$ cat src/rtl/bias_loader_pkg.sv
// Shared types and constants for the bias loader.
package bias_loader_pkg;

    // Project-wide two's-complement numeric width used across the datapath.
    localparam int NUM_WIDTH_DEFAULT = 16;

    // Controller states: accept config, take the burst, prime the output, serve channels.
    typedef enum logic [1:0] {
        IDLE  = 2'd0,
        LOAD  = 2'd1,
        PRIME = 2'd2,
        SERVE = 2'd3
    } bias_state_t;

endpackage

$ cat src/rtl/bias_loader_if.sv
// Config, upstream bias stream and channel-step signals of the bias loader.
interface bias_loader_if
    import bias_loader_pkg::*;
#(
    parameter int NUM_WIDTH = NUM_WIDTH_DEFAULT,
    parameter int DEPTH     = 8
);
    localparam int DEPTH_W = $clog2(DEPTH);

    logic                 clear;
    logic                 cfg_valid;
    logic [DEPTH_W:0]     cfg_num;
    logic                 cfg_ready;
    logic [NUM_WIDTH-1:0] up_data;
    logic                 up_valid;
    logic                 up_ready;
    logic                 next;
    logic [NUM_WIDTH-1:0] bias;
    logic                 bias_valid;

    // The bias loader itself.
    modport slave (
        input  clear, cfg_valid, cfg_num, up_data, up_valid, next,
        output cfg_ready, up_ready, bias, bias_valid
    );

    // Layer sequencer / upstream source.
    modport master (
        output clear, cfg_valid, cfg_num, up_data, up_valid, next,
        input  cfg_ready, up_ready, bias, bias_valid
    );

endinterface

$ cat src/rtl/bias_loader.sv
// Bias supply stage: loads a per-layer burst of bias words into a small
// register file, then presents one registered word per output channel,
// stepping on next and wrapping at the configured channel count.
module bias_loader
    import bias_loader_pkg::*;
#(
    parameter int NUM_WIDTH = NUM_WIDTH_DEFAULT,
    parameter int DEPTH     = 8
) (
    input  logic         clk,
    input  logic         rst,
    bias_loader_if.slave bus
);
    localparam int DEPTH_W = $clog2(DEPTH);
    localparam logic [DEPTH_W:0] DEPTH_CNT = (DEPTH_W + 1)'(DEPTH);

    bias_state_t          state_q, state_d;
    logic [DEPTH_W:0]     num_q, num_d;
    logic [DEPTH_W-1:0]   wr_ptr_q, wr_ptr_d;
    logic [DEPTH_W-1:0]   rd_ptr_q, rd_ptr_d;
    logic [DEPTH_W-1:0]   rd_ptr_n;
    logic [DEPTH_W:0]     last_idx;
    logic [NUM_WIDTH-1:0] bias_q, bias_d;
    logic                 bias_valid_q, bias_valid_d;
    logic                 wr_en;
    logic [NUM_WIDTH-1:0] mem [DEPTH];

    assign last_idx = num_q - 1'b1;

    // Following read index, wrapping to entry 0 after the last loaded channel.
    always_comb begin
        rd_ptr_n = ({1'b0, rd_ptr_q} == last_idx) ? '0 : rd_ptr_q + 1'b1;
    end

    // Next-state and datapath decode; clear overrides every other request.
    always_comb begin
        // NOTE: every _d starts from its _q so no branch can leave a latch behind.
        state_d      = state_q;
        num_d        = num_q;
        wr_ptr_d     = wr_ptr_q;
        rd_ptr_d     = rd_ptr_q;
        bias_d       = bias_q;
        bias_valid_d = bias_valid_q;
        wr_en        = 1'b0;

        if (bus.clear) begin
            state_d      = IDLE;
            bias_d       = '0;
            bias_valid_d = 1'b0;
        end else begin
            case (state_q)
                IDLE: begin
                    if (bus.cfg_valid && (bus.cfg_num != '0)) begin
                        num_d    = (bus.cfg_num > DEPTH_CNT) ? DEPTH_CNT : bus.cfg_num;
                        wr_ptr_d = '0;
                        state_d  = LOAD;
                    end
                end
                LOAD: begin
                    if (bus.up_valid) begin
                        wr_en    = 1'b1;
                        wr_ptr_d = wr_ptr_q + 1'b1;
                        if ({1'b0, wr_ptr_q} == last_idx) begin
                            state_d = PRIME;
                        end
                    end
                end
                PRIME: begin
                    bias_d       = mem[0];
                    rd_ptr_d     = '0;
                    bias_valid_d = 1'b1;
                    state_d      = SERVE;
                end
                SERVE: begin
                    if (bus.next) begin
                        rd_ptr_d = rd_ptr_n;
                        bias_d   = mem[rd_ptr_n];
                    end
                end
                default: state_d = IDLE;
            endcase
        end
    end

    // Control and output registers.
    always_ff @(posedge clk or posedge rst) begin
        // NOTE: flops use non-blocking assignments so each samples pre-edge values.
        if (rst) begin
            state_q      <= IDLE;
            num_q        <= '0;
            wr_ptr_q     <= '0;
            rd_ptr_q     <= '0;
            bias_q       <= '0;
            bias_valid_q <= 1'b0;
        end else begin
            state_q      <= state_d;
            num_q        <= num_d;
            wr_ptr_q     <= wr_ptr_d;
            rd_ptr_q     <= rd_ptr_d;
            bias_q       <= bias_d;
            bias_valid_q <= bias_valid_d;
        end
    end

    // Bias register file write port.
    always_ff @(posedge clk) begin
        // NOTE: no reset on the array; entries are only read after a full load rewrites them.
        if (wr_en) begin
            mem[wr_ptr_q] <= bus.up_data;
        end
    end

    assign bus.cfg_ready  = (state_q == IDLE);
    assign bus.up_ready   = (state_q == LOAD);
    assign bus.bias       = bias_q;
    assign bus.bias_valid = bias_valid_q;

    // Invariants of the controller.
    a_valid_in_serve: assert property (@(posedge clk) disable iff (rst)
        bias_valid_q |-> (state_q == SERVE));
    a_ready_exclusive: assert property (@(posedge clk) disable iff (rst)
        !(bus.cfg_ready && bus.up_ready));
    a_rd_ptr_range: assert property (@(posedge clk) disable iff (rst)
        (state_q == SERVE) |-> ({1'b0, rd_ptr_q} < num_q));

endmodule

$ cat src/flat_wrapper.sv
// flat-port wrapper written by rule: the top's interface ports become plain ports
module bias_loader_flat import bias_loader_pkg::*;
#(
    parameter int NUM_WIDTH = NUM_WIDTH_DEFAULT,
    parameter int DEPTH     = 8
)
  (clk, rst, bus_clear, bus_cfg_valid, bus_cfg_num, bus_up_data, bus_up_valid, bus_next, bus_cfg_ready, bus_up_ready, bus_bias, bus_bias_valid);
  bias_loader_if #(.NUM_WIDTH(NUM_WIDTH), .DEPTH(DEPTH)) bus_i ();
  input  logic clk;
  input  logic rst;
  input wire logic [$bits(bus_i.clear)-1:0] bus_clear;
  input wire logic [$bits(bus_i.cfg_valid)-1:0] bus_cfg_valid;
  input wire logic [$bits(bus_i.cfg_num)-1:0] bus_cfg_num;
  input wire logic [$bits(bus_i.up_data)-1:0] bus_up_data;
  input wire logic [$bits(bus_i.up_valid)-1:0] bus_up_valid;
  input wire logic [$bits(bus_i.next)-1:0] bus_next;
  output wire logic [$bits(bus_i.cfg_ready)-1:0] bus_cfg_ready;
  output wire logic [$bits(bus_i.up_ready)-1:0] bus_up_ready;
  output wire logic [$bits(bus_i.bias)-1:0] bus_bias;
  output wire logic [$bits(bus_i.bias_valid)-1:0] bus_bias_valid;
  assign bus_i.clear = bus_clear;
  assign bus_i.cfg_valid = bus_cfg_valid;
  assign bus_i.cfg_num = bus_cfg_num;
  assign bus_i.up_data = bus_up_data;
  assign bus_i.up_valid = bus_up_valid;
  assign bus_i.next = bus_next;
  assign bus_cfg_ready = bus_i.cfg_ready;
  assign bus_up_ready = bus_i.up_ready;
  assign bus_bias = bus_i.bias;
  assign bus_bias_valid = bus_i.bias_valid;
  bias_loader #(.NUM_WIDTH(NUM_WIDTH), .DEPTH(DEPTH)) u_core (.clk(clk), .rst(rst), .bus(bus_i));
endmodule
$ cat config.mk
export PLATFORM = asap7
export DESIGN_NAME = bias_loader_flat
export DESIGN_NICKNAME = d
export VERILOG_FILES = /design/src/rtl/bias_loader_pkg.sv /design/src/rtl/bias_loader_if.sv /design/src/rtl/bias_loader.sv /design/src/flat_wrapper.sv
export SDC_FILE = /design/constraint.sdc
export NUM_CORES = 1
export LEC_CHECK = 0
export BUFFER_PORTS_ARGS = -buffer_cell BUFx2_ASAP7_75t_R
export CORE_MARGIN = 0.75
export CORE_UTILIZATION = 60
export CORNER = WC
export DETAILED_ROUTE_END_ITERATION = 8
export PLACE_DENSITY = 0.8
export RECOVER_POWER = 50
export REMOVE_ABC_BUFFERS = 1
export SYNTH_ARGS = -nofsm -noshare
export SYNTH_HDL_FRONTEND = slang
export SYNTH_SLANG_ARGS = --single-unit
$ cat constraint.sdc
# times in ps, capacitances in fF
create_clock -name clk -period 650 [get_ports clk]
set_input_delay 32.5 -clock clk [delete_from_list [all_inputs] [get_ports clk]]
set_output_delay 32.5 -clock clk [all_outputs]
set_load 2 [all_outputs]
==> results.yml, run 1 <==
status:
  outcome: "finished, violations left"
  failed_checks: "max-slew violations"
placement:
  io_buffer_count: 44
  gp_congestion: 0.553
  pre_cts_ws_ps: 114
  dp_hpwl_um: 1290
  dp_cells: 901
  place_area_um2: 111
critical_path:
  crit_path_max_fanout: 18
  critPathRequiredTime_ps: 766
  crit_buf_inv: 2
  startpoint_type: "register"
  cp_cell_sequence: "INVx4, AND4x1, AND4x1, BUFx6f, NOR2x1, AO21x1"
  slowest_delay_ps: 159
  crit_type: "reg -> reg"
  cp.arrival_ps: 698
  cp_common_cell: "AND4x1"
  crit_family: "simple AND/OR/NAND/NOR gates"
  crit_slowest_cell: "AND4x1"
  cp-end-kind: "register"
grt:
  grt_remaining_overflow: 0
  grt_pass1_wl_um: 3520
  grt_max_degree: 36
  grt_use_total_pct: 12.3
  grt_pass1_vias: 7083
final_layout:
  fin_cells: 985
  finalInstanceArea_um2: 121
  syn_to_final_growth_pct: 10.8
  seq_area_um2: 48.3
  layout-drive-gt1-share_pct: 34.7
  fillers: 874
  diodes: 0
  multiInputGateArea_um2: 52.3
  fin_nets: 900
clock_network:
  clock_sinks: 157
  clk_pin_slew_worst_paths_ps: 24
  htree_num_levels: 4
  cts-root-buf: "BUFx4"
  clockBufferDepth: 2
  clkLatencyLatePin_ps: 124
  cts_tree: "built"
  cts_setup_buffers: 0
  cts_buffers: 17
timing:
  clock_skew_ps: 7.80
  fin_crit_ps: 582
  finalCritPeriodShare_pct: 89.6
  rsz0062_at_grt: "false"
  slew_headroom_pct: -47.0
  slew_violations: 47
  setup_viol: 0
  fmax_ghz: 1.72
  tightest_slew_ps: 471
  fin_ws_ps: 67.7
  hold_violations: 0
synth:
  synth_flop_cell: "DFFHQNx1"
  synth_cell_type_count: 39
  yosys_warnings: 1
  synth_area_leaders: "DFFHQNx1, AO21x1, DFFASRHQNx1"
  synth_top_area_cell: "DFFHQNx1"
  yosysSeqAreaShare_pct: 44.3
  synth_common_cells: "AO21x1, DFFHQNx1, NOR2x1, OA21x2, NAND2x1"
  synthCells: 780
  syn_area_per_cell_um2: 0.140
  yosysMostFrequentCell: "AO21x1"
  synthArstFlopShare_pct: 18.5
  synth_top_area_share_pct: 34.2
  ys_ff_latch: 157
  synth_area_um2: 109
hold_path:
  hold_path_class: "in -> reg"
floorplan:
  chipWidth_um: 15.0
  fp.dieH_um: 15.0
  core-area_um2: 178
  io_pins: 45
  start_util_pct: 61.4
  rows: 49
  die_area_um2: 225
route:
  detail_route.wl_per_cell_um: 2.25
  antenna_left: 0
  drc_errors: 0
  viasPerCell: 7.51
  wl_um: 2220
  num_vias: 7401
  first_pass_iters: 4
  drtIter0Drc: 178
power:
  switchingPower_mw: 0.203
  combPwrFrac_pct: 23.9
  powerDensity_nw_per_um2: 6320
  clkPwrFrac_pct: 32.8
  power_frac_seq_pct: 43.3
  p_int_mw: 0.560
  power_switching_share_pct: 26.5
  peakVddDrop_mv: 2.03
  p_leak_nw: 1530
flow_run:
  maxCapViolations: 0
routing by layer:
metal  track usage [%]  vias to the layer above  routed length [um]
M1                   -                     2831                   -
M2                27.1                     4015                 791
M3                26.2                      489                1140
M4                2.98                       66                 239
M5                3.37                        0                  53
M6                   0                        0                   0
M7                   0                        -                   0
layout make-up:
cell class,instances,area share (%)
clock buffer,29,5.34
sequential,157,39.9
inverter,36,1.36
timing repair buffer,105,6.49
clock inverter,3,0.181
tie,29,1.05
tap,98,2.36
multi-input combinational,528,43.3
sequential cells by signal, summed over array words and instances (netlist names):
name                   cells
u_core.num_q               4
u_core.bus.bias_valid      1
u_core.mem               128
u_core.state_q             2
u_core.wr_ptr_q            3
u_core.rd_ptr_q            3
u_core.bus.bias           16
power by group through the flow:
stage          combinational, mW  clock (mW)  sequential (mW)
3_5_place_dp               0.177           0            0.337
2_1_floorplan              0.151           0            0.334
5_1_grt                    0.190       0.259            0.334
4_1_cts                    0.182       0.251            0.331
3_3_place_gp               0.173           0            0.336
6_report                   0.183       0.251            0.331
layout by cell type (no fill, tap or decap):
| cell | instances |
|---|---|
| DFFASRHQNx1 | 29 |
| OR4x1 | 3 |
| NAND2x2 | 3 |
| OA21x2 | 72 |
| NOR2x1 | 101 |
| TIEHIx1 | 29 |
| AOI211x1 | 1 |
| DFFHQNx1 | 128 |
| OR3x1 | 4 |
| BUFx6f | 2 |
| BUFx3 | 3 |
| AO21x2 | 10 |
| INVx3 | 3 |
| NAND2x1 | 40 |
| BUFx24 | 4 |
| AO32x1 | 2 |
| INVx1 | 33 |
| BUFx2 | 102 |
| OR2x2 | 3 |
| BUFx10 | 21 |
| INVx4 | 1 |
| BUFx4 | 1 |
| OAI22x1 | 32 |
| AOI21x1 | 17 |
| OAI21x1 | 2 |
| OA22x2 | 16 |
| AND4x1 | 4 |
| AND3x1 | 8 |
| AND3x2 | 4 |
| BUFx8 | 1 |
| AO21x1 | 142 |
| XNOR2x2 | 4 |
| AND5x1 | 2 |
| OA211x2 | 17 |
| XOR2x2 | 1 |
| OR3x2 | 2 |
| XNOR2x1 | 2 |
| AND2x2 | 36 |
| INVx2 | 2 |
worst min-delay path: stages:
cell    delay (ps)
BUFx2           19
BUFx2           26
OR4x1           24
OA21x2          26
logic make-up after synthesis:
family	synth area share [%]
AOI/OAI and AO/OA	29.7
and+or+nand+nor	17.7
DFF	44.3
buffers and inverters	7.26
xor gates and xnor gates	1.05
other	0.0401
what timing repair did:
item | in CTS | in global routing
hold buffers | 52 | 0
gates resized for setup | 0 | 0
hold endpoints to repair | 165 | 0
worst paths after layout:
path | end | cells past startpoint | startpoint | slack [ps]
hold / removal | u_core.mem[3][6]$_DFFE_PP_ | 4 | bus_up_data[6] | 8
hold reg to reg | u_core.mem[2][15]$_DFFE_PP_ | 2 | u_core.mem[2][15]$_DFFE_PP_ | 98
setup / recovery | u_core.mem[0][14]$_DFFE_PP_ | 6 | u_core.state_q[0]$_DFFE_PP0P_ | 68
min in group asynchronous | u_core.bus.bias[12]$_DFFE_PP0P_ | 4 | rst | 95
max in group asynchronous | u_core.bus.bias[10]$_DFFE_PP0P_ | 4 | rst | 470
setup reg to reg | u_core.mem[0][14]$_DFFE_PP_ | 6 | u_core.state_q[0]$_DFFE_PP0P_ | 68
per-stage QoR:
stage	setup TNS, ps	util (%)	total power [mW]	hold WS [ps]
after CTS	0	68.3	0.764	4.43
after detailed placement	0	62.4	0.514	66.2
final	0	68.0	0.765	8.15
after floorplan	-1113	-	0.486	21.4
after global routing	0	68.0	0.783	3.25
after global placement	0	62.4	0.509	65.0
(Power assumes the default switching activity.)
==> inputs of run 2 (changes only) <==
==> constraint.sdc (replaced) <==
# times in ps, capacitances in fF
create_clock -name clk -period 650 [get_ports clk]
set_input_delay 130 -clock clk [delete_from_list [all_inputs] [get_ports clk]]
set_output_delay 130 -clock clk [all_outputs]
set_load 2 [all_outputs]
==> run 2 against run 1 <==
Compared with the run above:
- largest cell class unchanged
- critical endpoint is now u_core.mem[7][14]$_DFFE_PP_
- clock power down 3%
- cell count fell by 5.0%
- clock-buffer cell count down 4
- core utilization fell by 2.1 points
- non-clock buffer count fell by 49
- register-to-register slack about the same
- clock skew increased by 0.070 ps
- wire length is 2.2% lower
- the flow still finishes with violations (max-slew violations)
- power shrank 1.6%
- combinational power is 3% lower
- highest routed layer unchanged
- first-iteration DRC count fell by 18%
- final area shrank 3.1%
==> results.yml, run 2 (synthesized netlist as in run 1, its figures left out) <==
final_layout:
  largest_reg_flops: 128
  mostFrequentLayoutCells: "AO21x1, DFFHQNx1, NOR2x1"
  postLayoutCoreUtil_pct: 65.9
  regMostFlops: "u_core.mem"
  fin_nets: 851
  fin_cells: 936
  layout_commonest_cell: "AO21x1"
  diodes: 0
  layout-drive-gt1-share_pct: 31.1
  syn_to_final_growth_pct: 7.38
  finalInstanceArea_um2: 117
timing:
  rsz0062_at_grt: "false"
  finalCritPeriodShare_pct: 89.4
  hold_violations: 0
  tightest_slew_ps: 447
  fin_crit_ps: 581
  slew_headroom_pct: -39.7
  fmax_ghz: 1.72
  clock_skew_ps: 7.87
  setup_viol: 0
  slew_violations: 47
route:
  routedLengthm2_um: 783
  dr_wl_m4_um: 247
  drc_errors: 0
  viasPerCell: 7.77
  detail_route.wl_per_cell_um: 2.32
  antenna_left: 0
  num_vias: 7276
  wl_um: 2170
  drtIter0Drc: 146
  first_pass_iters: 4
  wl_m3_um: 1100
hold_path:
  whs_path_depth: 2
  hold_path_class: "in -> reg"
  hold_start: "bus_clear"
grt:
  grt_pass1_vias: 6880
  grt_use_total_pct: 12.0
  grt_max_degree: 34
  grt_remaining_overflow: 0
  grt_pass1_wl_um: 3440
clock_network:
  clk_pin_slew_worst_paths_ps: 24
  cts_setup_buffers: 0
  htree_num_levels: 4
  clockBufferDepth: 2
  cts_tree: "built"
  cts-root-buf: "BUFx4"
  clkLatencyLatePin_ps: 124
  cts_buffers: 17
  cts_resized: 0
  hold_buffers: 0
  clock_sinks: 157
power:
  switchingPower_mw: 0.205
  power_frac_seq_pct: 44.0
  peakVddDrop_mv: 2.28
  power_mw: 0.753
  clkPwrFrac_pct: 32.3
  combPwrFrac_pct: 23.7
  power_switching_share_pct: 27.3
  p_leak_nw: 1470
  powerDensity_nw_per_um2: 6420
  p_int_mw: 0.546
critical_path:
  crit_buf_inv: 1
  startpoint_type: "register"
  crit_cells: 6
  cp_cell_sequence: "INVx4, AND4x1, AND2x2, AND3x2, NOR2x1, AO21x1"
  crit_type: "reg -> reg"
  crit_family: "simple AND/OR/NAND/NOR gates"
  r2r_cells: 6
  crit_slowest_cell: "AND3x2"
  cp-end-kind: "register"
  startpoint: "u_core.state_q[0]$_DFFE_PP0P_"
  slowest_delay_ps: 141
  cp.arrival_ps: 695
  crit-reg2reg-launch: "u_core.state_q[0]$_DFFE_PP0P_"
  crit_path_max_fanout: 32
  critPathRequiredTime_ps: 764
floorplan:
  chipWidth_um: 15.0
  die_area_um2: 225
  core-area_um2: 178
  fp.dieH_um: 15.0
  start_util_pct: 61.4
  io_pins: 45
  rows: 49
placement:
  place_area_um2: 111
  dp_cells: 904
  dp_hpwl_um: 1340
  gp_congestion: 0.558
  io_buffer_count: 44
flow_run:
  maxCapViolations: 0
status:
  outcome: "finished, violations left"
  failed_checks: "max-slew violations"
-- run 2: cell types whose count changed in the layout (fill, tap and decap cells not counted), sizes merged --
| cell | before | now |
|---|---|---|
| BUF | 134 | 81 |
| CKINVDC | 0 | 1 |
| INV | 39 | 42 |
-- run 2: power groups by stage --
stage,Combinational [mW],Clock [mW],Sequential (mW)
3_3_place_gp,0.173,0,0.336
2_1_floorplan,0.151,0,0.334
3_5_place_dp,0.177,0,0.338
5_1_grt,0.186,0.251,0.334
4_1_cts,0.177,0.244,0.331
6_report,0.178,0.243,0.331
-- run 2: cell type report --
class                           count  area (um^2)
Timing Repair Buffer               56         4.13
Fill cell                         878         60.6
Multi-Input combinational cell    528         52.4
Tie cell                           29         1.27
Tap cell                           98         2.86
Clock buffer                       25         5.85
Sequential cell                   157         48.3
Inverter                           36         1.65
Clock inverter                      7        0.816
-- run 2: path summary, 6_finish.rpt --
path	slack (ps)	end
min in group asynchronous	132	u_core.bus.bias[12]$_DFFE_PP0P_
max in group asynchronous	437	u_core.bus.bias[7]$_DFFE_PP0P_
max reg2reg	69	u_core.mem[7][14]$_DFFE_PP_
min reg2reg	97	u_core.mem[6][2]$_DFFE_PP_
min	32	u_core.state_q[1]$_DFFE_PP0P_
max	69	u_core.mem[7][14]$_DFFE_PP_
-- run 2: worst register-to-register path, delay by kind of cell (launching register included) --
family / cells / stage delay [ps]
AOI/OAI and AO/OA: 1 / 42
and+or+nand+nor: 4 / 363
DFF: 1 / 135
buffers and inverters: 1 / 31
-- run 2: layer usage --
layer | global-route usage (%) | part of all wire [%] | vias up
M7 | 0 | 0 | -
M6 | 0 | 0 | 0
M5 | 2.36 | 1.7 | 0
M4 | 3.84 | 11 | 59
M3 | 25.2 | 51 | 475
M2 | 27.0 | 36 | 4009
M1 | - | - | 2733
-- run 2: through the flow --
stage / worst slack [ps] / TNS (ps) / hold WS [ps]
after floorplan: -71.5 / -1113 / 94.0
after global placement: 93.4 / 0 / 96.5
after detailed placement: 79.3 / 0 / 96.5
after CTS: 107 / 0 / 27.4
after global routing: 56.4 / 0 / 26.5
final: 69.2 / 0 / 32.3
==> inputs of run 3 (changes only) <==
--- a/config.mk
+++ b/config.mk
@@ -6,6 +6,7 @@
 export NUM_CORES = 1
 export LEC_CHECK = 0
 export BUFFER_PORTS_ARGS = -buffer_cell BUFx2_ASAP7_75t_R
+export CAP_MARGIN = 20
 export CORE_MARGIN = 0.75
 export CORE_UTILIZATION = 60
 export CORNER = WC
==> constraint.sdc (replaced) <==
# times in ps, capacitances in fF
create_clock -name clk -period 617 [get_ports clk]
set_input_delay 123.4 -clock clk [delete_from_list [all_inputs] [get_ports clk]]
set_output_delay 123.4 -clock clk [all_outputs]
set_load 2 [all_outputs]
==> run 3 against run 2 <==
Compared with the run above:
- the run still ends with max-slew violations unresolved
- die area did not move
- global-route usage fell by 0.30 points
- critical path depth did not move
- non-clock buffer count fell by 1
- largest power group unchanged
- highest routed layer unchanged
==> results.yml, run 3 (synthesized netlist as in run 1, its figures left out) <==
clock_network:
  clock_sinks: 157
  clockBufferDepth: 2
  cts_resized: 0
  hold_buffers: 0
  clk_pin_slew_worst_paths_ps: 25
  clkLatencyLatePin_ps: 125
  cts_buffers: 17
  cts-root-buf: "BUFx4"
  cts_setup_buffers: 0
  cts_tree: "built"
  htree_num_levels: 4
critical_path:
  cp.arrival_ps: 684
  crit_slowest_cell: "AND3x2"
  crit_type: "reg -> reg"
  reg2reg_to: "u_core.mem[1][4]$_DFFE_PP_"
  r2r_slack_ps: 48
  r2r_cells: 6
  critPathRequiredTime_ps: 732
  cp_cell_sequence: "INVx4, AND4x1, AND2x4, AND3x2, NOR2x1, AO21x1"
  slowest_delay_ps: 141
  crit-reg2reg-launch: "u_core.state_q[0]$_DFFE_PP0P_"
  crit_buf_inv: 1
  cp-end-kind: "register"
  startpoint_type: "register"
  startpoint: "u_core.state_q[0]$_DFFE_PP0P_"
  crit_path_max_fanout: 32
  crit_family: "simple AND/OR/NAND/NOR gates"
timing:
  slew_headroom_pct: -36.1
  finalCritPeriodShare_pct: 92.2
  hold_violations: 0
  fmax_ghz: 1.76
  fin_setup_tns_ps: 0
  tightest_slew_ps: 435
  clock_skew_ps: 8.58
  fin_crit_ps: 569
  setup_viol: 0
  rsz0062_at_grt: "false"
  slew_violations: 47
final_layout:
  largest_reg_flops: 128
  layout-drive-gt1-share_pct: 31.1
  diodes: 0
  fillers: 916
  layout_commonest_cell: "AO21x1"
  regMostFlops: "u_core.mem"
  syn_to_final_growth_pct: 6.04
  mostFrequentLayoutCells: "AO21x1, DFFHQNx1, NOR2x1"
  fin_nets: 850
grt:
  grt_max_degree: 35
  grt_pass1_wl_um: 3370
  grt_remaining_overflow: 0
  grt_use_total_pct: 11.7
  grt_pass1_vias: 6838
placement:
  io_buffer_count: 44
  gp_congestion: 0.574
  dp_hpwl_um: 1290
route:
  wl_m3_um: 1050
  detail_route.wl_per_cell_um: 2.27
  num_vias: 7284
  wl_um: 2120
  routedLengthm2_um: 801
  drc_errors: 0
  dr_wl_m4_um: 208
  antenna_left: 0
  first_pass_iters: 4
  viasPerCell: 7.79
  drtIter0Drc: 126
power:
  peakVddDrop_mv: 2.58
  power_frac_seq_pct: 46.6
  switchingPower_mw: 0.213
  combPwrFrac_pct: 25.0
  powerDensity_nw_per_um2: 6460
  p_leak_nw: 1440
  p_int_mw: 0.533
  power_switching_share_pct: 28.5
  power_mw: 0.748
  clkPwrFrac_pct: 28.4
hold_path:
  min_to: "u_core.state_q[1]$_DFFE_PP0P_"
  hold_start: "bus_clear"
  hold_path_class: "in -> reg"
  whs_path_depth: 2
floorplan:
  start_util_pct: 61.4
  core-area_um2: 178
  rows: 49
  fp.dieH_um: 15.0
  io_pins: 45
  die_area_um2: 225
  chipWidth_um: 15.0
status:
  failed_checks: "max-slew violations"
  outcome: "finished, violations left"
flow_run:
  maxCapViolations: 0
[run 3: area by class of cell]
type | count | area [um^2] | area share [%]
multi-input combinational | 528 | 52.4 | 45.3
tap | 98 | 2.86 | 2.47
clock buffer | 24 | 4.51 | 3.89
tie | 29 | 1.27 | 1.10
clock inverter | 8 | 0.642 | 0.554
sequential | 157 | 48.3 | 41.7
inverter | 36 | 1.65 | 1.42
timing repair buffer | 55 | 4.11 | 3.55
[run 3: worst max path at each step]
| stage | to | depth (start not counted) |
|---|---|---|
| global route | u_core.mem[1][5]$_DFFE_PP_ | 6 |
| CTS | u_core.mem[6][8]$_DFFE_PP_ | 6 |
| global placement | u_core.mem[6][8]$_DFFE_PP_ | 7 |
| floorplan | u_core.bus.bias[0]$_DFFE_PP0P_ | 5 |
| detailed placement | u_core.mem[6][5]$_DFFE_PP_ | 7 |
| finish | u_core.mem[1][4]$_DFFE_PP_ | 6 |
[run 3: metal layers]
layer  vias to the layer above  part of all wire (%)  track usage (%)
M6                           0                     0                0
M2                        4012                    38             26.4
M7                           -                     0                0
M4                          68                   9.8             2.75
M5                           0                   2.7             3.28
M3                         474                    50             24.5
M1                        2730                     -                -
[run 3: power groups by stage]
stage / registers [mW] / clock network, mW / logic (mW)
after floorplan: 0.352 / 0 / 0.159
after global placement: 0.354 / 0 / 0.182
after detailed placement: 0.356 / 0 / 0.186
after CTS: 0.349 / 0.213 / 0.186
after global routing: 0.352 / 0.220 / 0.196
final: 0.349 / 0.213 / 0.187
[run 3: per-stage QoR]
step / hold WS, ps / setup slack [ps] / util [%] / cells / cell area (um^2)
4_1_cts: 20.8 / 75.2 / 65.4 / 935 / 116
2_1_floorplan: 94.0 / -104 / - / 750 / 104
5_1_grt: 20.0 / 35.5 / 65.1 / 935 / 116
6_report: 23.1 / 48.1 / 65.1 / 935 / 116
3_3_place_gp: 96.5 / 66.4 / 62.5 / 903 / 111
3_5_place_dp: 95.6 / 52.9 / 62.5 / 903 / 111
